This design was run with a modified .lib file in place of the original IHP SG13G2 PDK's. Gate delays, capacitances and power were changed (see the excerpt below), so these are not the results of the original IHP SG13G2. The PDK's .lef, .gds and wire RC files are unchanged.

===== config.mk =====
export PLATFORM = ihp-sg13g2
export DESIGN_NAME = uart_rx_axis_fifo_flat
export DESIGN_NICKNAME = d
export VERILOG_FILES = /design/src/rtl/uart_rx_axis_fifo_if.sv /design/src/rtl/uart_rx_axis_fifo.sv /design/src/flat_wrapper.sv
export SDC_FILE = /design/constraint.sdc
export NUM_CORES = 1
export LEC_CHECK = 0
export ABC_CLOCK_PERIOD_IN_PS = 4500
export BUFFER_PORTS_ARGS = -buffer_cell sg13g2_buf_2
export CAP_MARGIN = 30
export CORE_MARGIN = 20
export CORE_UTILIZATION = 44
export DETAILED_ROUTE_END_ITERATION = 10
export LIB_FILES = /design/modified/sg13g2_stdcell_typ_1p20V_25C.lib
export SYNTH_ARGS = -nofsm -noshare
export SYNTH_HDL_FRONTEND = slang
export SYNTH_SLANG_ARGS = --single-unit

===== constraint.sdc =====
create_clock -name clk -period 4.5 [get_ports clk]
set_clock_uncertainty 0.15 [all_clocks]
set_input_delay 0.9 -clock clk [delete_from_list [all_inputs] [get_ports clk]]
set_output_delay 0.9 -clock clk [all_outputs]
set_load 0.03 [all_outputs]

===== src/rtl/uart_rx_axis_fifo_if.sv =====
// AXI-Stream byte channel carrying received UART characters with an
// end-of-message marker.
interface uart_rx_axis_fifo_if #(
    parameter int WIDTH = 8
);
    logic [WIDTH-1:0] data;
    logic             valid;
    logic             ready;
    logic             last;

    modport master (output data, output valid, output last, input ready);
    modport slave  (input data, input valid, input last, output ready);
endinterface


===== src/rtl/uart_rx_axis_fifo.sv =====
// 8N1 UART receiver feeding a first-word-fall-through FIFO exposed as an
// AXI-Stream master; end of message is declared after a line-idle timeout.
module uart_rx_axis_fifo #(
    parameter int WIDTH      = 8,
    parameter int DEPTH      = 8,
    parameter int CLK_RATE   = 100000000,
    parameter int BAUD       = 115200,
    parameter int IDLE_CHARS = 2
) (
    input  logic                 clk,
    input  logic                 rst,
    input  logic                 uart_rx,
    uart_rx_axis_fifo_if.master  m_axis,
    output logic                 overflow,
    output logic                 frame_err
);
    localparam int CLKS_PER_BIT = CLK_RATE / BAUD;
    localparam int HALF_BIT     = CLKS_PER_BIT / 2;
    localparam int TIMEOUT      = IDLE_CHARS * 10 * CLKS_PER_BIT;
    localparam int CNT_W        = $clog2(CLKS_PER_BIT + 1);
    localparam int TO_W         = $clog2(TIMEOUT + 1);
    localparam int BIT_W        = (WIDTH > 1) ? $clog2(WIDTH) : 1;
    localparam int AW           = $clog2(DEPTH);

    localparam logic [CNT_W-1:0] CNT_ONE      = CNT_W'(1);
    localparam logic [CNT_W-1:0] CNT_HALF_END = CNT_W'(HALF_BIT - 1);
    localparam logic [CNT_W-1:0] CNT_BIT_END  = CNT_W'(CLKS_PER_BIT - 1);
    localparam logic [BIT_W-1:0] BIT_ONE      = BIT_W'(1);
    localparam logic [BIT_W-1:0] BIT_LAST     = BIT_W'(WIDTH - 1);
    localparam logic [TO_W-1:0]  TO_ONE       = TO_W'(1);
    localparam logic [TO_W-1:0]  TO_END       = TO_W'(TIMEOUT - 1);
    localparam logic [AW:0]      PTR_ONE      = (AW + 1)'(1);

    typedef enum logic [2:0] {
        ST_IDLE,
        ST_START,
        ST_DATA,
        ST_STOP,
        ST_BREAK
    } state_t;

    logic             rx_p0;
    logic             rx_p1;
    logic             rx_s;

    state_t           state_q;
    state_t           state_d;
    logic [CNT_W-1:0] cnt_q;
    logic [CNT_W-1:0] cnt_d;
    logic [BIT_W-1:0] bit_idx_q;
    logic [BIT_W-1:0] bit_idx_d;
    logic [WIDTH-1:0] shift_q;
    logic [WIDTH-1:0] shift_d;
    logic             good_stop;
    logic             bad_stop;

    logic [WIDTH-1:0] pend_data_q;
    logic             pend_valid_q;
    logic [TO_W-1:0]  timer_q;
    logic             timer_run;
    logic             timeout;

    logic [WIDTH:0]   mem [DEPTH];
    logic [AW:0]      wr_ptr_q;
    logic [AW:0]      rd_ptr_q;
    logic             empty;
    logic             full;
    logic             pop;
    logic             push_en;
    logic             wr_en;
    logic [WIDTH:0]   push_word;
    logic [WIDTH:0]   head;
    logic             overflow_q;
    logic             frame_err_q;

    // Stage p0/p1: two-flop synchroniser for the asynchronous line
    always_ff @(posedge clk or negedge rst) begin
        if (!rst) begin
            rx_p0 <= 1'b1;
            rx_p1 <= 1'b1;
        end else begin
            rx_p0 <= uart_rx;
            rx_p1 <= rx_p0;
        end
    end

    assign rx_s = rx_p1;

    always_comb begin
        state_d   = state_q;
        cnt_d     = cnt_q;
        bit_idx_d = bit_idx_q;
        shift_d   = shift_q;
        good_stop = 1'b0;
        bad_stop  = 1'b0;
        case (state_q)
            ST_IDLE: begin
                if (!rx_s) begin
                    state_d = ST_START;
                    cnt_d   = '0;
                end
            end
            ST_START: begin
                if (cnt_q == CNT_HALF_END) begin
                    cnt_d     = '0;
                    bit_idx_d = '0;
                    state_d   = rx_s ? ST_IDLE : ST_DATA;
                end else begin
                    cnt_d = cnt_q + CNT_ONE;
                end
            end
            ST_DATA: begin
                if (cnt_q == CNT_BIT_END) begin
                    cnt_d   = '0;
                    shift_d = {rx_s, shift_q[WIDTH-1:1]};
                    if (bit_idx_q == BIT_LAST) begin
                        state_d = ST_STOP;
                    end else begin
                        bit_idx_d = bit_idx_q + BIT_ONE;
                    end
                end else begin
                    cnt_d = cnt_q + CNT_ONE;
                end
            end
            ST_STOP: begin
                if (cnt_q == CNT_BIT_END) begin
                    cnt_d = '0;
                    if (rx_s) begin
                        good_stop = 1'b1;
                        state_d   = ST_IDLE;
                    end else begin
                        bad_stop = 1'b1;
                        state_d  = ST_BREAK;
                    end
                end else begin
                    cnt_d = cnt_q + CNT_ONE;
                end
            end
            ST_BREAK: begin
                if (rx_s) begin
                    state_d = ST_IDLE;
                end
            end
            default: state_d = ST_IDLE;
        endcase
    end

    // The newest byte waits in pend until either another byte arrives
    // (so it is not last) or the line stays idle long enough (so it is).
    assign timer_run = (state_q == ST_IDLE) && pend_valid_q;
    assign timeout   = timer_run && (timer_q == TO_END);
    assign push_en   = (good_stop && pend_valid_q) || timeout;
    assign push_word = {timeout, pend_data_q};

    assign empty = (wr_ptr_q == rd_ptr_q);
    assign full  = (wr_ptr_q[AW] != rd_ptr_q[AW]) &&
                   (wr_ptr_q[AW-1:0] == rd_ptr_q[AW-1:0]);
    assign pop   = !empty && m_axis.ready;
    assign wr_en = push_en && (!full || pop);

    always_ff @(posedge clk or negedge rst) begin
        if (!rst) begin
            state_q      <= ST_IDLE;
            cnt_q        <= '0;
            bit_idx_q    <= '0;
            pend_valid_q <= 1'b0;
            timer_q      <= '0;
            wr_ptr_q     <= '0;
            rd_ptr_q     <= '0;
            overflow_q   <= 1'b0;
            frame_err_q  <= 1'b0;
        end else begin
            state_q   <= state_d;
            cnt_q     <= cnt_d;
            bit_idx_q <= bit_idx_d;
            if (good_stop) begin
                pend_valid_q <= 1'b1;
            end else if (timeout) begin
                pend_valid_q <= 1'b0;
            end
            if (timer_run && !timeout) begin
                timer_q <= timer_q + TO_ONE;
            end else begin
                timer_q <= '0;
            end
            if (wr_en) begin
                wr_ptr_q <= wr_ptr_q + PTR_ONE;
            end
            if (pop) begin
                rd_ptr_q <= rd_ptr_q + PTR_ONE;
            end
            overflow_q  <= push_en && full && !pop;
            frame_err_q <= bad_stop;
        end
    end

    always_ff @(posedge clk) begin
        shift_q <= shift_d;
        if (good_stop) begin
            pend_data_q <= shift_q;
        end
        if (wr_en) begin
            mem[wr_ptr_q[AW-1:0]] <= push_word;
        end
    end

    // Outputs read the head entry directly; forced to zero while empty.
    assign head         = mem[rd_ptr_q[AW-1:0]];
    assign m_axis.valid = !empty;
    assign m_axis.data  = empty ? '0 : head[WIDTH-1:0];
    assign m_axis.last  = !empty && head[WIDTH];
    assign overflow     = overflow_q;
    assign frame_err    = frame_err_q;

endmodule


===== src/flat_wrapper.sv =====
// flat-port wrapper written by rule: the top's interface ports become plain ports
module uart_rx_axis_fifo_flat 
#(
    parameter int WIDTH      = 8,
    parameter int DEPTH      = 8,
    parameter int CLK_RATE   = 100000000,
    parameter int BAUD       = 115200,
    parameter int IDLE_CHARS = 2
)
  (clk, rst, uart_rx, overflow, frame_err, m_axis_data, m_axis_valid, m_axis_last, m_axis_ready);
  uart_rx_axis_fifo_if #(.WIDTH(WIDTH)) m_axis_i ();
  input  logic clk;
  input  logic rst;
  input  logic uart_rx;
  output logic overflow;
  output logic frame_err;
  output wire logic [$bits(m_axis_i.data)-1:0] m_axis_data;
  output wire logic [$bits(m_axis_i.valid)-1:0] m_axis_valid;
  output wire logic [$bits(m_axis_i.last)-1:0] m_axis_last;
  input wire logic [$bits(m_axis_i.ready)-1:0] m_axis_ready;
  assign m_axis_data = m_axis_i.data;
  assign m_axis_valid = m_axis_i.valid;
  assign m_axis_last = m_axis_i.last;
  assign m_axis_i.ready = m_axis_ready;
  uart_rx_axis_fifo #(.WIDTH(WIDTH), .DEPTH(DEPTH), .CLK_RATE(CLK_RATE), .BAUD(BAUD), .IDLE_CHARS(IDLE_CHARS)) u_core (.clk(clk), .rst(rst), .uart_rx(uart_rx), .m_axis(m_axis_i), .overflow(overflow), .frame_err(frame_err));
endmodule

===== ihp-sg13g2_excerpts/config.mk =====
# Excerpt of ihp-sg13g2/config.mk
# A value set with ?= is a default, which the design's own settings replace.
export DONT_USE_CELLS += \
sg13g2_lgcp_1 \
sg13g2_sighold \
sg13g2_slgcp_1 \
sg13g2_dfrbp_2
export IO_PLACER_V ?= Metal2
export IO_PLACER_H ?= Metal3
export MIN_ROUTING_LAYER    ?= Metal2
export MAX_ROUTING_LAYER    ?= Metal5

===== ihp-sg13g2_excerpts/tech.lef =====
# Excerpt of ihp-sg13g2/lef/sg13g2_tech.lef
LAYER Metal1
  TYPE ROUTING ;
  DIRECTION HORIZONTAL ;
  PITCH 0.42 ;
  WIDTH 0.16 ;
END Metal1
LAYER Metal2
  TYPE ROUTING ;
  DIRECTION VERTICAL ;
  PITCH 0.48 ;
  WIDTH 0.20 ;
END Metal2
LAYER Metal3
  TYPE ROUTING ;
  DIRECTION HORIZONTAL ;
  PITCH 0.42 ;
  WIDTH 0.20 ;
END Metal3
LAYER Metal4
  TYPE ROUTING ;
  DIRECTION VERTICAL ;
  PITCH 0.48 ;
  WIDTH 0.20 ;
END Metal4
LAYER Metal5
  TYPE ROUTING ;
  DIRECTION HORIZONTAL ;
  PITCH 0.42 ;
  WIDTH 0.20 ;
END Metal5
# Excerpt of ihp-sg13g2/lef/sg13g2_stdcell.lef
SITE CoreSite
  CLASS CORE ;
  SIZE 0.48 BY 3.78 ;
END CoreSite

===== ihp-sg13g2_excerpts/setRC.tcl =====
# Excerpt of ihp-sg13g2/setRC.tcl
# kohm/um and pF/um, for estimates until the routed wires are extracted.
set_layer_rc -layer Metal2 -resistance 2.53519E-03 -capacitance 1.69121E-04
set_layer_rc -layer Metal3 -resistance 1.54329E-03 -capacitance 1.82832E-04
set_layer_rc -layer Metal4 -resistance 6.31424E-04 -capacitance 1.66454E-04
set_layer_rc -layer Metal5 -resistance 6.84051E-04 -capacitance 8.57431E-05
set_wire_rc -signal -resistance 2.07259E-03 -capacitance 1.73072E-04
set_wire_rc -clock -resistance 2.48603E-03 -capacitance 1.44812E-04

===== ihp-sg13g2_excerpts/modified/cells.lib =====
/* modified .lib (not the original values) */
/* Excerpt of the modified library that the flow read. Cells: for some kinds of gate, the type with
   the most instances after synthesis of run 1. It also covers part of the worst setup path after
   layout of run 1. Delay tables are given for some arcs of that path, cut to the rows and columns
   near its slews and loads. Where several tables fit an arc's edges, the slowest sets its delay;
   tables that set no delay on this path are left out. Further tables are examples, with their first
   few index points only. Everything else is left out. */
/* /design/modified/sg13g2_stdcell_typ_1p20V_25C.lib (modified) */
library (sg13g2_stdcell_typ_1p20V_25C) {
  delay_model : table_lookup;
  capacitive_load_unit (1,pf);
  leakage_power_unit : "1pW";
  time_unit : "1ns";
  voltage_unit : "1V";
  nom_voltage : 1.2;
  power_lut_template (POWER_7x7ds1) {
    variable_1 : input_transition_time;
    variable_2 : total_output_net_capacitance;
  }
  lu_table_template (TIMING_DELAY_7x7ds1) {
    variable_1 : input_net_transition;
    variable_2 : total_output_net_capacitance;
  }
  power_lut_template (passive_POWER_7x1ds1) {
    variable_1 : input_transition_time;
  }
  cell (sg13g2_a21oi_1) {
    area : 9.072;
    cell_leakage_power : 78.9891;
    pin (Y) {
      direction : "output";
      function : "!((A1*A2)+B1)";
      timing () {
        related_pin : "A2";
        timing_sense : negative_unate;
        timing_type : combinational;
        cell_fall (TIMING_DELAY_7x7ds1) {
          index_1 ("0.0186, 0.0966");
          index_2 ("0.001, 0.0234, 0.039");
          values ( \
            "0.0533462, 0.168656, 0.246749", \
            "0.0884807, 0.214211, 0.292951" \
          );
        }
      }
    }
    pin (A1) {
      direction : "input";
      capacitance : 0.00340573;
    }
    pin (A2) {
      direction : "input";
      capacitance : 0.00344592;
    }
    pin (B1) {
      direction : "input";
      capacitance : 0.00325247;
    }
  }
  cell (sg13g2_and2_1) {
    area : 9.072;
    cell_leakage_power : 72.9333;
    pin (X) {
      direction : "output";
      function : "(A*B)";
      timing () {
        related_pin : "A";
        timing_sense : positive_unate;
        timing_type : combinational;
        cell_rise (TIMING_DELAY_7x7ds1) {
          index_1 ("0.0186, 0.0966");
          index_2 ("0.001, 0.0234");
          values ( \
            "0.078231, 0.159397", \
            "0.116215, 0.198529" \
          );
        }
      }
    }
    pin (A) {
      direction : "input";
      capacitance : 0.0021866;
    }
    pin (B) {
      direction : "input";
      capacitance : 0.00218106;
    }
  }
  cell (sg13g2_buf_1) {
    area : 7.2576;
    cell_leakage_power : 94.8726;
    pin (X) {
      direction : "output";
      function : "A";
      timing () {
        related_pin : "A";
        timing_sense : positive_unate;
        timing_type : combinational;
        cell_rise (TIMING_DELAY_7x7ds1) {
          index_1 ("0.0966, 0.174, 0.3294, 0.6408");
          index_2 ("0.0648, 0.108, 0.18");
          values ( \
            "0.246162, 0.358072, 0.544214", \
            "0.266239, 0.378, 0.564424", \
            "0.295551, 0.407181, 0.593424", \
            "0.338182, 0.449397, 0.635521" \
          );
        }
      }
    }
    pin (A) {
      direction : "input";
      capacitance : 0.00262553;
    }
  }
  cell (sg13g2_buf_2) {
    area : 9.072;
    pin (X) {
      direction : "output";
      function : "A";
      timing () {
        related_pin : "A";
        timing_sense : positive_unate;
        timing_type : combinational;
        cell_fall (TIMING_DELAY_7x7ds1) {
          index_1 ("0.0186, 0.0966");
          index_2 ("0.001, 0.0468");
          values ( \
            "0.0567744, 0.113988", \
            "0.0905157, 0.148939" \
          );
        }
      }
    }
    pin (A) {
      direction : "input";
      capacitance : 0.00303834;
    }
  }
  cell (sg13g2_dfrbpq_1) {
    area : 48.9888;
    cell_leakage_power : 541.147;
    pin (Q) {
      direction : "output";
      function : "IQ";
      timing () {
        related_pin : "CLK";
        timing_sense : non_unate;
        timing_type : rising_edge;
        cell_rise (TIMING_DELAY_7x7ds1) {
          index_1 ("0.0186, 0.0966, 0.174");
          index_2 ("0.0234, 0.039, 0.0648");
          values ( \
            "0.336765, 0.402605, 0.511848", \
            "0.394747, 0.460764, 0.569462", \
            "0.43358, 0.49958, 0.608261" \
          );
        }
      }
    }
    pin (CLK) {
      direction : "input";
      capacitance : 0.00249271;
      internal_power () {
        rise_power (passive_POWER_7x1ds1) {
          index_1 ("0.0186, 0.0966");
          values ( \
            "0.0106049, 0.0102341" \
          );
        }
      }
    }
    pin (D) {
      direction : "input";
      capacitance : 0.00127766;
    }
    pin (RESET_B) {
      direction : "input";
      capacitance : 0.00457799;
    }
    ff (IQ,IQN) {
      clear : "RESET_B'";
      clocked_on : "CLK";
      next_state : "D";
    }
  }
  cell (sg13g2_inv_1) {
    area : 5.4432;
    cell_leakage_power : 40.322;
    pin (Y) {
      direction : "output";
      function : "!(A)";
      timing () {
        related_pin : "A";
        timing_sense : negative_unate;
        timing_type : combinational;
        cell_rise (TIMING_DELAY_7x7ds1) {
          index_1 ("0.0186, 0.0966");
          index_2 ("0.001, 0.0234");
          values ( \
            "0.0217986, 0.0899907", \
            "0.0422234, 0.135022" \
          );
        }
      }
    }
    pin (A) {
      direction : "input";
      capacitance : 0.00352696;
    }
  }
  cell (sg13g2_mux2_1) {
    area : 18.144;
    cell_leakage_power : 204.461;
    pin (X) {
      direction : "output";
      function : "(!S*A0)+(S*A1)";
      internal_power () {
        related_pin : "S";
        rise_power (POWER_7x7ds1) {
          index_1 ("0.0186, 0.0966, 0.174");
          index_2 ("0.001, 0.0234");
          values ( \
            "0.00789679, 0.00822791", \
            "0.00781732, 0.00813166", \
            "0.00779018, 0.00804292" \
          );
        }
      }
    }
    pin (A0) {
      direction : "input";
      capacitance : 0.00322544;
    }
    pin (A1) {
      direction : "input";
      capacitance : 0.00334615;
    }
    pin (S) {
      direction : "input";
      capacitance : 0.00585836;
    }
  }
  cell (sg13g2_mux4_1) {
    area : 38.1024;
    pin (X) {
      direction : "output";
      function : "(A0*(!S0*!S1))+(A1*(S0*!S1))+(A2*(!S0*S1))+(A3*(S0*S1))";
      timing () {
        related_pin : "S0";
        timing_sense : negative_unate;
        timing_type : combinational;
        when : "(A2 * !A3 * S1)";
        cell_fall (TIMING_DELAY_7x7ds1) {
          index_1 ("0.174, 0.3294, 0.6408");
          index_2 ("0.001, 0.0234");
          values ( \
            "0.322009, 0.422096", \
            "0.368092, 0.467941", \
            "0.436938, 0.53712" \
          );
        }
      }
    }
    pin (A0) {
      direction : "input";
      capacitance : 0.00322758;
    }
    pin (A1) {
      direction : "input";
      capacitance : 0.0032013;
    }
    pin (A2) {
      direction : "input";
      capacitance : 0.00322602;
    }
    pin (A3) {
      direction : "input";
      capacitance : 0.00329766;
    }
    pin (S0) {
      direction : "input";
      capacitance : 0.00956858;
    }
    pin (S1) {
      direction : "input";
      capacitance : 0.00582094;
    }
  }
  cell (sg13g2_nand2_1) {
    area : 7.2576;
    cell_leakage_power : 48.7474;
    pin (Y) {
      direction : "output";
      function : "!(A*B)";
    }
    pin (A) {
      direction : "input";
      capacitance : 0.00256848;
    }
    pin (B) {
      direction : "input";
      capacitance : 0.00265053;
    }
  }
  cell (sg13g2_nand2b_1) {
    area : 9.072;
    pin (Y) {
      direction : "output";
      function : "!(!A_N*B)";
      timing () {
        related_pin : "B";
        timing_sense : negative_unate;
        timing_type : combinational;
        cell_rise (TIMING_DELAY_7x7ds1) {
          index_1 ("0.0186, 0.0966");
          index_2 ("0.001, 0.0234");
          values ( \
            "0.0337421, 0.116728", \
            "0.0675176, 0.172638" \
          );
        }
      }
    }
    pin (A_N) {
      direction : "input";
      capacitance : 0.00199554;
    }
    pin (B) {
      direction : "input";
      capacitance : 0.00269258;
    }
  }
  cell (sg13g2_nor2_1) {
    area : 7.2576;
    cell_leakage_power : 57.2172;
    pin (Y) {
      direction : "output";
      function : "!(A+B)";
      timing () {
        related_pin : "A";
        timing_sense : negative_unate;
        timing_type : combinational;
        cell_rise (TIMING_DELAY_7x7ds1) {
          index_1 ("0.0186, 0.0966, 0.174");
          index_2 ("0.001, 0.0234, 0.039");
          values ( \
            "0.0696335, 0.287042, 0.436075", \
            "0.108914, 0.338706, 0.488241", \
            "0.130257, 0.383785, 0.535227" \
          );
        }
      }
      internal_power () {
        related_pin : "B";
        rise_power (POWER_7x7ds1) {
          index_1 ("0.0186, 0.0966");
          index_2 ("0.001, 0.0234, 0.039");
          values ( \
            "0.00126675, 0.00150368, 0.0015051", \
            "0.00121944, 0.00136004, 0.00138018" \
          );
        }
      }
    }
    pin (A) {
      direction : "input";
      capacitance : 0.00270621;
    }
    pin (B) {
      direction : "input";
      capacitance : 0.00259796;
    }
  }
  cell (sg13g2_o21ai_1) {
    area : 9.072;
    cell_leakage_power : 96.2464;
    pin (Y) {
      direction : "output";
      function : "!((A1+A2)*B1)";
      timing () {
        related_pin : "A1";
        timing_sense : negative_unate;
        timing_type : combinational;
        cell_rise (TIMING_DELAY_7x7ds1) {
          index_1 ("0.0186, 0.0966, 0.174");
          index_2 ("0.001, 0.0234, 0.039");
          values ( \
            "0.0641678, 0.214682, 0.317745", \
            "0.0915344, 0.245791, 0.349125", \
            "0.109329, 0.272414, 0.376127" \
          );
        }
      }
    }
    pin (A1) {
      direction : "input";
      capacitance : 0.00407958;
    }
    pin (A2) {
      direction : "input";
      capacitance : 0.00404213;
    }
    pin (B1) {
      direction : "input";
      capacitance : 0.00388365;
    }
  }
  cell (sg13g2_or4_1) {
    area : 14.5152;
    cell_leakage_power : 79.4298;
    pin (X) {
      direction : "output";
      function : "(A+B+C+D)";
      timing () {
        related_pin : "A";
        timing_sense : positive_unate;
        timing_type : combinational;
        cell_rise (TIMING_DELAY_7x7ds1) {
          index_1 ("0.0186, 0.0966, 0.174");
          index_2 ("0.001, 0.0234");
          values ( \
            "0.093219, 0.189324", \
            "0.152669, 0.248563", \
            "0.193751, 0.291348" \
          );
        }
      }
    }
    pin (A) {
      direction : "input";
      capacitance : 0.00292427;
    }
    pin (B) {
      direction : "input";
      capacitance : 0.00282178;
    }
    pin (C) {
      direction : "input";
      capacitance : 0.00278476;
    }
    pin (D) {
      direction : "input";
      capacitance : 0.00269199;
    }
  }
  cell (sg13g2_tiehi) {
    area : 7.2576;
    cell_leakage_power : 41.8076;
    pin (L_HI) {
      direction : "output";
      function : "1";
    }
  }
  cell (sg13g2_xnor2_1) {
    area : 14.5152;
    cell_leakage_power : 140.232;
    pin (Y) {
      direction : "output";
      function : "!(A^B)";
      timing () {
        related_pin : "A";
        timing_sense : non_unate;
        timing_type : combinational;
        cell_rise (TIMING_DELAY_7x7ds1) {
          index_1 ("0.0186, 0.0966");
          index_2 ("0.001, 0.0234, 0.039");
          values ( \
            "0.0777864, 0.266573, 0.395176", \
            "0.117171, 0.312574, 0.441697" \
          );
        }
      }
    }
    pin (A) {
      direction : "input";
      capacitance : 0.00522826;
    }
    pin (B) {
      direction : "input";
      capacitance : 0.00473213;
    }
  }
}

# results with the modified .lib
* The excerpt's cells in the synthesized netlist of run 1
** Instances and area
- dfrbpq_1 :: number 132, area of all instances 6466.5 um^2
- mux2_1 :: number 88, area of all instances 1596.7 um^2
- nor2_1 :: number 38, area of all instances 275.8 um^2
- nand2_1 :: number 26, area of all instances 188.7 um^2
- buf_1 :: number 25, area of all instances 181.4 um^2
- a21oi_1 :: number 24, area of all instances 217.7 um^2
- xnor2_1 :: number 19, area of all instances 275.8 um^2
- o21ai_1 :: number 19, area of all instances 172.4 um^2
- mux4_1 :: number 18, area of all instances 685.8 um^2
- inv_1 :: number 17, area of all instances 92.5 um^2
- nand2b_1 :: number 14, area of all instances 127.0 um^2
- and2_1 :: number 9, area of all instances 81.6 um^2
- buf_2 :: number 5, area of all instances 45.4 um^2
- or4_1 :: number 1, area of all instances 14.5 um^2
- tiehi :: number 1, area of all instances 7.3 um^2
- other types (18) :: number 93, area of all instances 1242.9 um^2
- total :: number 529, area of all instances 11672.0 um^2

* Slew, load and delay along the final worst setup path of run 1
Loads are pin plus wire capacitance. Wire resistance can move a delay away from a plain table lookup.
** Start of the path
- Kind :: register to output
- Launch clock arrival :: 0.3572 ns
** Arc by arc
- dfrbpq_1 :: arc CLK to Q, transitions rise to rise, wire delay to the input 0.0000 ns, input transition 0.0199 ns, output load 0.0397 pF, arc delay 0.4061 ns, output arrival 0.7634 ns
- buf_1 :: arc A to X, transitions rise to rise, wire delay to the input 0.0004 ns, input transition 0.2520 ns, output load 0.1004 pF, arc delay 0.3719 ns, output arrival 1.1357 ns
- buf_1 :: arc A to X, transitions rise to rise, wire delay to the input 0.0015 ns, input transition 0.3822 ns, output load 0.1105 pF, arc delay 0.4200 ns, output arrival 1.5572 ns
- mux4_1 :: arc S0 to X, transitions rise to fall, wire delay to the input 0.0009 ns, input transition 0.4198 ns, output load 0.0050 pF, arc delay 0.4057 ns, output arrival 1.9639 ns
- nand2b_1 :: arc B to Y, transitions fall to rise, wire delay to the input 0.0000 ns, input transition 0.0639 ns, output load 0.0043 pF, arc delay 0.0676 ns, output arrival 2.0315 ns
- a21oi_1 :: arc A2 to Y, transitions rise to fall, wire delay to the input 0.0000 ns, input transition 0.0517 ns, output load 0.0064 pF, arc delay 0.0970 ns, output arrival 2.1285 ns
- buf_2 :: arc A to X, transitions fall to fall, wire delay to the input 0.0001 ns, input transition 0.0736 ns, output load 0.0323 pF, arc delay 0.1199 ns, output arrival 2.2485 ns
** At the end point
- Arrival :: 2.2489 ns
- Required time :: 3.4500 ns
- Setup slack :: 1.2011 ns

# results with the modified .lib
==> qor.csv, run 1 <==
metric,value,unit
critical path's largest stage delay,420,ps
total gr overflow,0,
final period utilization,73.31,%
failing checks,fanout limit,
post-CTS sizing,0,
cts bufs inserted,49,
Metal4 WL,284,um
sequential-to-total area share from yosys stat,55.40,%
postcts setup bufs,0,
Root Buffer Master,buf_8,
most frequent cells in the layout,"132 x dfrbpq_1, 88 x mux2_1, 88 x tiehi",
worst path bufs/invs,3,
CP Class,reg2out,
Post-Route Setup TNS,0,ps
residual DRC count,0,
RSZ-0062 raised after global routing,no,
cell family with most CP delay,buffers and inverters,
worst-path cell chain,"buf_1, buf_1, mux4_1, nand2b_1, a21oi_1, buf_2",
Synth cell types,33,
synth warn,1,
worst skew pair latency,360,ps
Vias,4118,
Post-DP Area,0.01224,sq mm
maxcap violations,0,
Setup Viol. Count Final,0,
Final nets,684,
starting density of the core,45.32,%
Flop pwr share,49.8,%
Max-slew headroom,60.37,%
P_leak,634.3,nW
Clock Path Buffers,3,
post-route ant nets,0,
DR iter-0 viols,166,
total clock sinks,132,
chip height,202.9,um
internal power,2.640,mW
first-pass GRT wire length,28.82,mm
initial antenna violation count,0,
maximum vdd drop,0.002010,V
Critical Path Sink Type,output port,
Placer Congestion,0.4905,
largest net degree at the start of global routing,17,
core box area,0.02576,sq mm
vias in the first global route,4391,
Max Freq,303.1,MHz
fraction of layout cells with a size suffix above 1,11.29,%
CP startpoint kind,flop,
Mean Syn Cell Area,22.06,sq um
CP max stage cell,buf_1,
port bufs,15,
FP Rows,42,
H-Tree Depth,5,
fin area,0.01378,sq mm
tap cell count,0,
Tot GR Track Use,5.986,%
max-fanout violation count,1,
area grow syn2layout,18.03,%
run status,finished with violations,
clock power share,39.7,%
DP HPWL,12.51,mm
Metal3 wire len,7.870,mm
WP data required,3450,ps
Antenna diodes,0,
Slew Limit Fails,0,
die width,202.9,um
die area,0.04116,sq mm
minimum clock period,3299,ps
drt pass-1 iters,4,
final WL,17.96,mm
Worst-path clk slew,20,ps
pwr dens,237.5,mW/mm^2
worst min path class,reg2reg,
worst-path fanout max,8,
CTS tree,built,
wl on Metal2,9.809,mm
Sw Pwr,0.6318,mW
"Data arrival, critical path",2250,ps
I/O pin total,16,
Vias/cell,6.038,
CP most frequent cell,buf_1,
Fill cells,1342,
switching share of power,19.31,%
Hold Buf Count CTS,0,
post-detailed-route wirelength per cell,26.34,um
cell count after synthesis,529,
Least-Margin Pin Slew,993.6,ps
flop and latch count out of synthesis,132,
"commonest non-fill, non-tap cell in the layout",dfrbpq_1,
Comb power frac,10.5,%
Hold Fails Final Rpt,0,
post-synthesis cell area,0.01167,sq mm
-- through the flow --
step,power [mW],hold slack [ps],util (%),setup slack [ps],std cells
2_1_floorplan,1.928,132.1,-,2085,616
3_3_place_gp,1.977,143.7,47.53,1627,629
3_5_place_dp,1.987,139.2,47.53,1580,629
4_1_cts,3.288,150.0,53.49,1176,682
5_1_grt,3.371,156.7,53.49,1074,682
6_report,3.273,147.0,53.49,1201,682
-- cells by family after synthesis --
kind of cell | after synthesis | share of synthesized area [%]
AND/OR/NAND/NOR | 141 | 10.96
multiplexers | 106 | 19.56
other | 1 | 0.06218
AO/OA/AOI/OAI | 53 | 4.570
buffers and inverters | 61 | 5.099
XOR/XNOR | 35 | 4.353
flip-flops | 132 | 55.40
-- cell usage after synthesis, drive strengths merged --
cell	n	share of area (%)
nor3	11	0.98
a221oi	3	0.37
inv	17	0.79
a21oi	30	2.6
mux2	88	14
and2	9	0.70
nand2b	14	1.1
nand2	26	1.6
nand4	10	0.93
nand3	15	1.2
nor2	39	2.5
nand3b	1	0.11
or4	1	0.12
xor2	16	2.0
a21o	1	0.11
xnor2	19	2.4
and3	4	0.44
mux4	18	5.9
buf	44	4.3
nor2b	2	0.16
and4	3	0.37
nor4	5	0.75
or2	1	0.078
tiehi	1	0.062
o21ai	19	1.5
dfrbpq	132	55
-- sequential cells by signal, indices dropped and copies added, names as in the netlist, 3 cells and up --
register / count
u_core.shift_q: 8
u_core.pend_data_q: 8
u_core.state_q: 3
u_core.bit_idx_q: 3
u_core.cnt_q: 10
u_core.mem: 72
u_core.rd_ptr_q: 4
u_core.timer_q: 15
u_core.wr_ptr_q: 4
-- power by group through the flow --
stage               Sequential [mW]  Combinational, mW  Clock (mW)
CTS                            1.63              0.346        1.31
floorplan                      1.62              0.311           0
global route                   1.64              0.365        1.37
finish                         1.63              0.343        1.30
global placement               1.64              0.338           0
detailed placement             1.64              0.344           0
-- layout make-up --
cell class	count	area (sq um)	share of cell area, %
clock buffer	53	1533	11.13
inverter	17	92.53	0.6717
multi-input combinational	335	4603	33.41
sequential	132	6467	46.94
tie	88	638.7	4.636
timing repair buffer	57	442.7	3.213
-- final timing paths --
check                                   start            endpoint  slack, ps  cells after the start
max                        u_core.rd_ptr_q[0]      m_axis_data[0]       1200                      6
min                              u_core.rx_p0        u_core.rx_p1        150                      0
max reg2reg                 u_core.timer_q[0]    u_core.mem[0][5]       1690                      5
min reg2reg                      u_core.rx_p0        u_core.rx_p1        150                      0
max in group asynchronous                 rst  u_core.wr_ptr_q[3]       2910                      4
min in group asynchronous                 rst     u_core.cnt_q[6]        650                      1
-- metal layers --
layer   part of all wire (%)  GRT usage, %  vias up
Metal2                    55         14.98     1865
Metal3                    44         9.551       68
Metal5                     0             0        -
Metal1                     -             -     2185
Metal4                   1.6             0        0
Note: power is estimated with default switching activity, not from simulation.
==> run 2: changes to the inputs <==
- ABC_AREA: unset -> 1
- ABC_CLOCK_PERIOD_IN_PS: 4500 -> 2900
- clock period: 4.5 -> 2.9 ns (I/O delays scaled with it)
# results with the modified .lib
==> run 2 against run 1 <==
  * The run still ends with fanout limit unresolved
  * Highest routed layer is now Metal5
  * Area after synthesis increased by 0.34%
  * Register-to-register slack worse by 1300 ps
  * Utilization rose by 0.83 points
  * Combinational power up 130%
  * First-iteration DRC count up 43%
==> qor.csv, run 2 <==
metric,value,unit
run status,finished with violations,
failing checks,fanout limit,
worst-path fanout max,7,
DR iter-0 viols,238,
Post-Route Setup TNS,0,ps
H-Tree Depth,5,
initial antenna violation count,0,
Clock Path Buffers,3,
residual DRC count,0,
highest metal used,Metal5,
minimum clock period,2690,ps
most frequent cell after synthesis,nand2_1,
final WL,19.91,mm
worst r2r src,u_core.state_q[2],
Yosys top cell area share,55.21,%
die area,0.04127,sq mm
Least-Margin Pin Slew,580.5,ps
port bufs,15,
post-route ant nets,0,
Metal3 wire len,8.963,mm
largest net degree at the start of global routing,17,
cell family with most CP delay,buffers and inverters,
postcts setup bufs,0,
FP Rows,42,
Post-DP Area,0.01250,sq mm
RSZ-0062 raised after global routing,no,
Place WS,466.7,ps
tap cell count,0,
Worst-path clk slew,20,ps
Hold Buf Count CTS,0,
Reg2Reg Depth,11,
area grow syn2layout,19.80,%
pwr dens,380.5,mW/mm^2
most frequent cells in the layout,"190 x nand2_1, 132 x dfrbpq_1, 92 x inv_1",
Synth cell types,34,
I/O pin total,16,
total clock sinks,132,
Vias,5169,
launch point of the worst path,u_core.rd_ptr_q[0],
Placer Congestion,0.4865,
Post-synth top cells,"190 x nand2_1, 132 x dfrbpq_1, 92 x inv_1, 88 x o21ai_1, 58 x nand3_1",
CP max stage cell,dfrbpq_1,
CP startpoint kind,flop,
ranking of synthesized cells by area,"dfrbpq_1 55%, nand2_1 12%, o21ai_1 6.8%",
fraction of layout cells with a size suffix above 1,9.247,%
fin area,0.01403,sq mm
P_leak,609.5,nW
flop and latch count out of synthesis,132,
Tot GR Track Use,6.649,%
Final Worst Setup Slack,209.9,ps
worst min path class,reg2reg,
post-CTS sizing,0,
Max-slew headroom,76.85,%
Crit path depth,10,
max FFs per register,72,
Hold Fails Final Rpt,0,
first-pass GRT wire length,32.28,mm
drt pass-1 iters,4,
Setup Viol. Count Final,0,
Root Buffer Master,buf_8,
Worst R2R Setup Slack,440,ps
ys flop type,dfrbpq_1,
maximum vdd drop,0.007770,V
final period utilization,92.76,%
Slew Limit Fails,0,
"Data arrival, critical path",1960,ps
CP Class,reg2out,
worst hold stages,0,
maxcap violations,0,
Worst Setup EP,m_axis_data[1],
total power,5.338,mW
vias in the first global route,5225,
post-synthesis cell area,0.01171,sq mm
chip height,203.2,um
worst path bufs/invs,6,
"area leader, netlist",dfrbpq_1,
max-fanout violation count,1,
RR Endpoint,u_core.mem[0][6],
worst skew pair latency,360,ps
Final nets,932,
Antenna diodes,0,
core box area,0.02583,sq mm
cts bufs inserted,49,
WP data required,2170,ps
starting density of the core,45.34,%
Mean Syn Cell Area,15.41,sq um
die width,203.2,um
CTS tree,built,
total gr overflow,0,
CP most frequent cell,inv_1,
Vias/cell,5.558,
critical path's largest stage delay,350,ps
worst-path cell chain,"buf_1, inv_1, nand2_1, inv_1, buf_1, nand2_1, nand4_1, nand3_1, inv_1, buf_2",
Critical Path Sink Type,output port,
cell count after synthesis,760,
synth warn,1,
wl on Metal2,10.50,mm
sequential-to-total area share from yosys stat,55.21,%
Max Freq,371.7,MHz
worst hold slack,148.6,ps
post-detailed-route wirelength per cell,21.41,um
"commonest non-fill, non-tap cell in the layout",nand2_1,
DP HPWL,14.58,mm
Metal4 WL,444,um
-- run 2: cell count changes after synthesis, moves of 8 or more --
cell	delta
a21oi_1	-14
and2_1	-8
inv_1	+75
mux2_1	-87
mux4_1	-18
nand2_1	+164
nand2b_1	+33
nand3_1	+43
nand4_1	+30
nor2_1	-25
o21ai_1	+69
xnor2_1	-11
xor2_1	-14
-- run 2: routing by layer --
| layer | global-route usage (%) | vias up |
|---|---|---|
| Metal5 | 0 | - |
| Metal2 | 16.19 | 2274 |
| Metal4 | 0.09556 | 2 |
| Metal3 | 10.89 | 75 |
| Metal1 | - | 2818 |
-- run 2: power by group --
part | internal, mW | switching, mW | total, mW
Sequential | 2.48 | 0.0496 | 2.52
Clock | 1.32 | 0.696 | 2.02
Combinational | 0.243 | 0.555 | 0.797
Total | 4.04 | 1.30 | 5.34
-- run 2: cell type report --
type                    count  area, sq um
fillers                  1437        11800
flip-flops and latches    132         6467
multi-input cells         494         4333
clock buffers              53         1533
tie cells                  88        638.7
inverters                  98        558.8
repair buffers             65        500.8
-- run 2: cell families after synthesis --
| logic type | share of synthesized area [%] |
|---|---|
| compound gates | 8.164 |
| xor+xnor | 1.239 |
| buf+inv | 7.730 |
| flops | 55.21 |
| mux | 0.1549 |
| other cells | 0.06197 |
| simple gates | 27.44 |
-- run 2: per-stage QoR --
stage                     util [%]  std cells
final                        54.31        930
after global placement       48.38        877
after global routing         54.31        930
after CTS                    54.31        930
after floorplan                  -        847
after detailed placement     48.38        877
-- run 2: worst min-delay path by stage --
stage	startpoint	end	slack [ps]
after floorplan	u_core.rx_p0	u_core.rx_p1	130
after global placement	u_core.rx_p0	u_core.rx_p1	130
after detailed placement	u_core.rx_p0	u_core.rx_p1	140
after CTS	u_core.rx_p0	u_core.rx_p1	150
after global routing	u_core.rx_p0	u_core.rx_p1	150
final	u_core.rx_p0	u_core.rx_p1	150
==> run 3: changes to the inputs <==
- BUFFER_PORTS_ARGS: -buffer_cell sg13g2_buf_2 -> unset
- DONT_BUFFER_PORTS: unset -> 1
# results with the modified .lib
==> run 3 against run 2 <==
  * The flow still finishes with violations (fanout limit)
  * Via count fell by 0.89%
  * Largest cell class unchanged
  * Register-to-register slack improved by 40 ps
  * Sequential share of layout area rose by 0.52 points
  * Fmax rose by 0.88%
  * Worst hold slack got worse by 3.6 ps
  * Die area did not move
  * Largest power group unchanged
==> qor.csv, run 3 (synthesized netlist as in run 2, its figures left out) <==
metric,value,unit
run status,finished with violations,
failing checks,fanout limit,
Root Buffer Master,buf_8,
P_leak,611.3,nW
final period utilization,91.95,%
Post-DP Area,0.01234,sq mm
CP startpoint kind,flop,
Comb power frac,14.3,%
drt pass-1 iters,4,
DP HPWL,14.19,mm
core box area,0.02583,sq mm
first-pass GRT wire length,31.23,mm
Post-Route Setup TNS,0,ps
Tot GR Track Use,6.465,%
Setup Viol. Count Final,0,
Fill cells,1473,
"commonest non-fill, non-tap cell in the layout",nand2_1,
switching share of power,24.23,%
largest net degree at the start of global routing,45,
Vias/cell,5.617,
worst-path fanout max,8,
cts bufs inserted,49,
initial antenna violation count,0,
total clock sinks,132,
post-detailed-route wirelength per cell,21.29,um
clock power share,37.9,%
maximum vdd drop,0.007884,V
post-route ant nets,0,
CTS tree,built,
die area,0.04127,sq mm
pwr dens,380.9,mW/mm^2
Metal3 wire len,8.785,mm
Vias,5123,
most frequent cells in the layout,"190 x nand2_1, 132 x dfrbpq_1, 90 x inv_1",
Critical Path Sink Type,output port,
Final Worst Setup Slack,233.5,ps
Clock Path Buffers,3,
Slew Limit Fails,0,
worst skew pair latency,370,ps
Worst-path clk slew,20,ps
WP data required,2170,ps
Max-slew headroom,86.85,%
postcts setup bufs,0,
I/O pin total,16,
fin area,0.01387,sq mm
Place WS,496.0,ps
Metal4 WL,279,um
chip height,203.2,um
die width,203.2,um
total power,5.285,mW
minimum clock period,2667,ps
worst-path cell chain,"xnor2_1, nand3_1, inv_1, nand2b_1, buf_1, nand3_1, inv_1",
fraction of layout cells with a size suffix above 1,7.895,%
H-Tree Depth,5,
final WL,19.41,mm
Final nets,914,
area grow syn2layout,18.47,%
max-fanout violation count,1,
Placer Congestion,0.4656,
FP Rows,42,
vias in the first global route,5128,
Hold Fails Final Rpt,0,
critical path's largest stage delay,420,ps
Antenna diodes,0,
wl on Metal2,10.35,mm
RSZ-0062 raised after global routing,no,
DR iter-0 viols,255,
worst min path class,reg2reg,
"Data arrival, critical path",1940,ps
residual DRC count,0,
CP Class,reg2out,
Sw Pwr,1.280,mW
internal power,4.004,mW
Max Freq,375.0,MHz
starting density of the core,45.34,%
maxcap violations,0,
total gr overflow,0,
tap cell count,0,
port bufs,0,
Flop pwr share,47.8,%
max FFs per register,72,
CP max stage cell,dfrbpq_1,
Least-Margin Pin Slew,329.8,ps
[run 3: cell types whose count changed in the layout (fill, tap and decap cells not counted)]
| cell | change |
|---|---|
| inv_1 | -2 |
| inv_2 | +2 |
| buf_2 | -16 |
| buf_1 | -2 |
[run 3: path summary, 6_finish.rpt]
| path | cells past startpoint | startpoint | end | slack (ps) |
|---|---|---|---|---|
| max | 7 | u_core.wr_ptr_q[1] | m_axis_data[6] | 230 |
| min | 0 | u_core.rx_p0 | u_core.rx_p1 | 140 |
| max reg2reg | 11 | u_core.state_q[2] | u_core.mem[4][0] | 480 |
| min reg2reg | 0 | u_core.rx_p0 | u_core.rx_p1 | 140 |
| max in group asynchronous | 0 | rst | u_core.overflow | 2320 |
| min in group asynchronous | 0 | rst | u_core.timer_q[1] | 220 |
[run 3: worst max-delay path: cells and delay by family (launching register included)]
family / cells / cell delay, ps
AND/OR/NAND/NOR: 3 / 530
flip-flops: 1 / 420
XOR/XNOR: 1 / 220
buffers and inverters: 3 / 380
[run 3: power by group through the flow]
stage | Clock, mW | Combinational [mW] | Sequential [mW]
finish | 2.01 | 0.756 | 2.52
global route | 2.13 | 0.856 | 2.53
CTS | 2.04 | 0.764 | 2.52
detailed placement | 0 | 0.756 | 2.54
global placement | 0 | 0.757 | 2.54
floorplan | 0 | 0.561 | 2.52
[run 3: per-stage QoR]
step                cells  hold slack, ps  utilization, %
CTS                   912           130.0           53.69
detailed placement    859           136.5           47.76
global route          912           146.6           53.71
global placement      859           136.2           47.76
finish                912           145.0           53.71
floorplan             847           132.1               -
[run 3: routing by layer]
layer / up-vias / GRT usage [%] / part of all wire [%]
Metal5: - / 0 / 0
Metal4: 0 / 0 / 1.4
Metal3: 65 / 10.49 / 45
Metal2: 2273 / 15.97 / 53
Metal1: 2785 / - / -
[run 3: cell type report]
| class | instances | area (sq um) | share of cell area (%) |
|---|---|---|---|
| multi-input combinational | 494 | 4333 | 31.23 |
| tie | 88 | 638.7 | 4.603 |
| timing repair buffer | 47 | 341.1 | 2.458 |
| sequential | 132 | 6467 | 46.61 |
| inverter | 98 | 562.5 | 4.054 |
| clock buffer | 53 | 1533 | 11.05 |
[run 3: what timing repair did]
action	CTS	global route
hold buffers	0	0
setup endpoints to repair	0	5
gates resized for setup	0	2
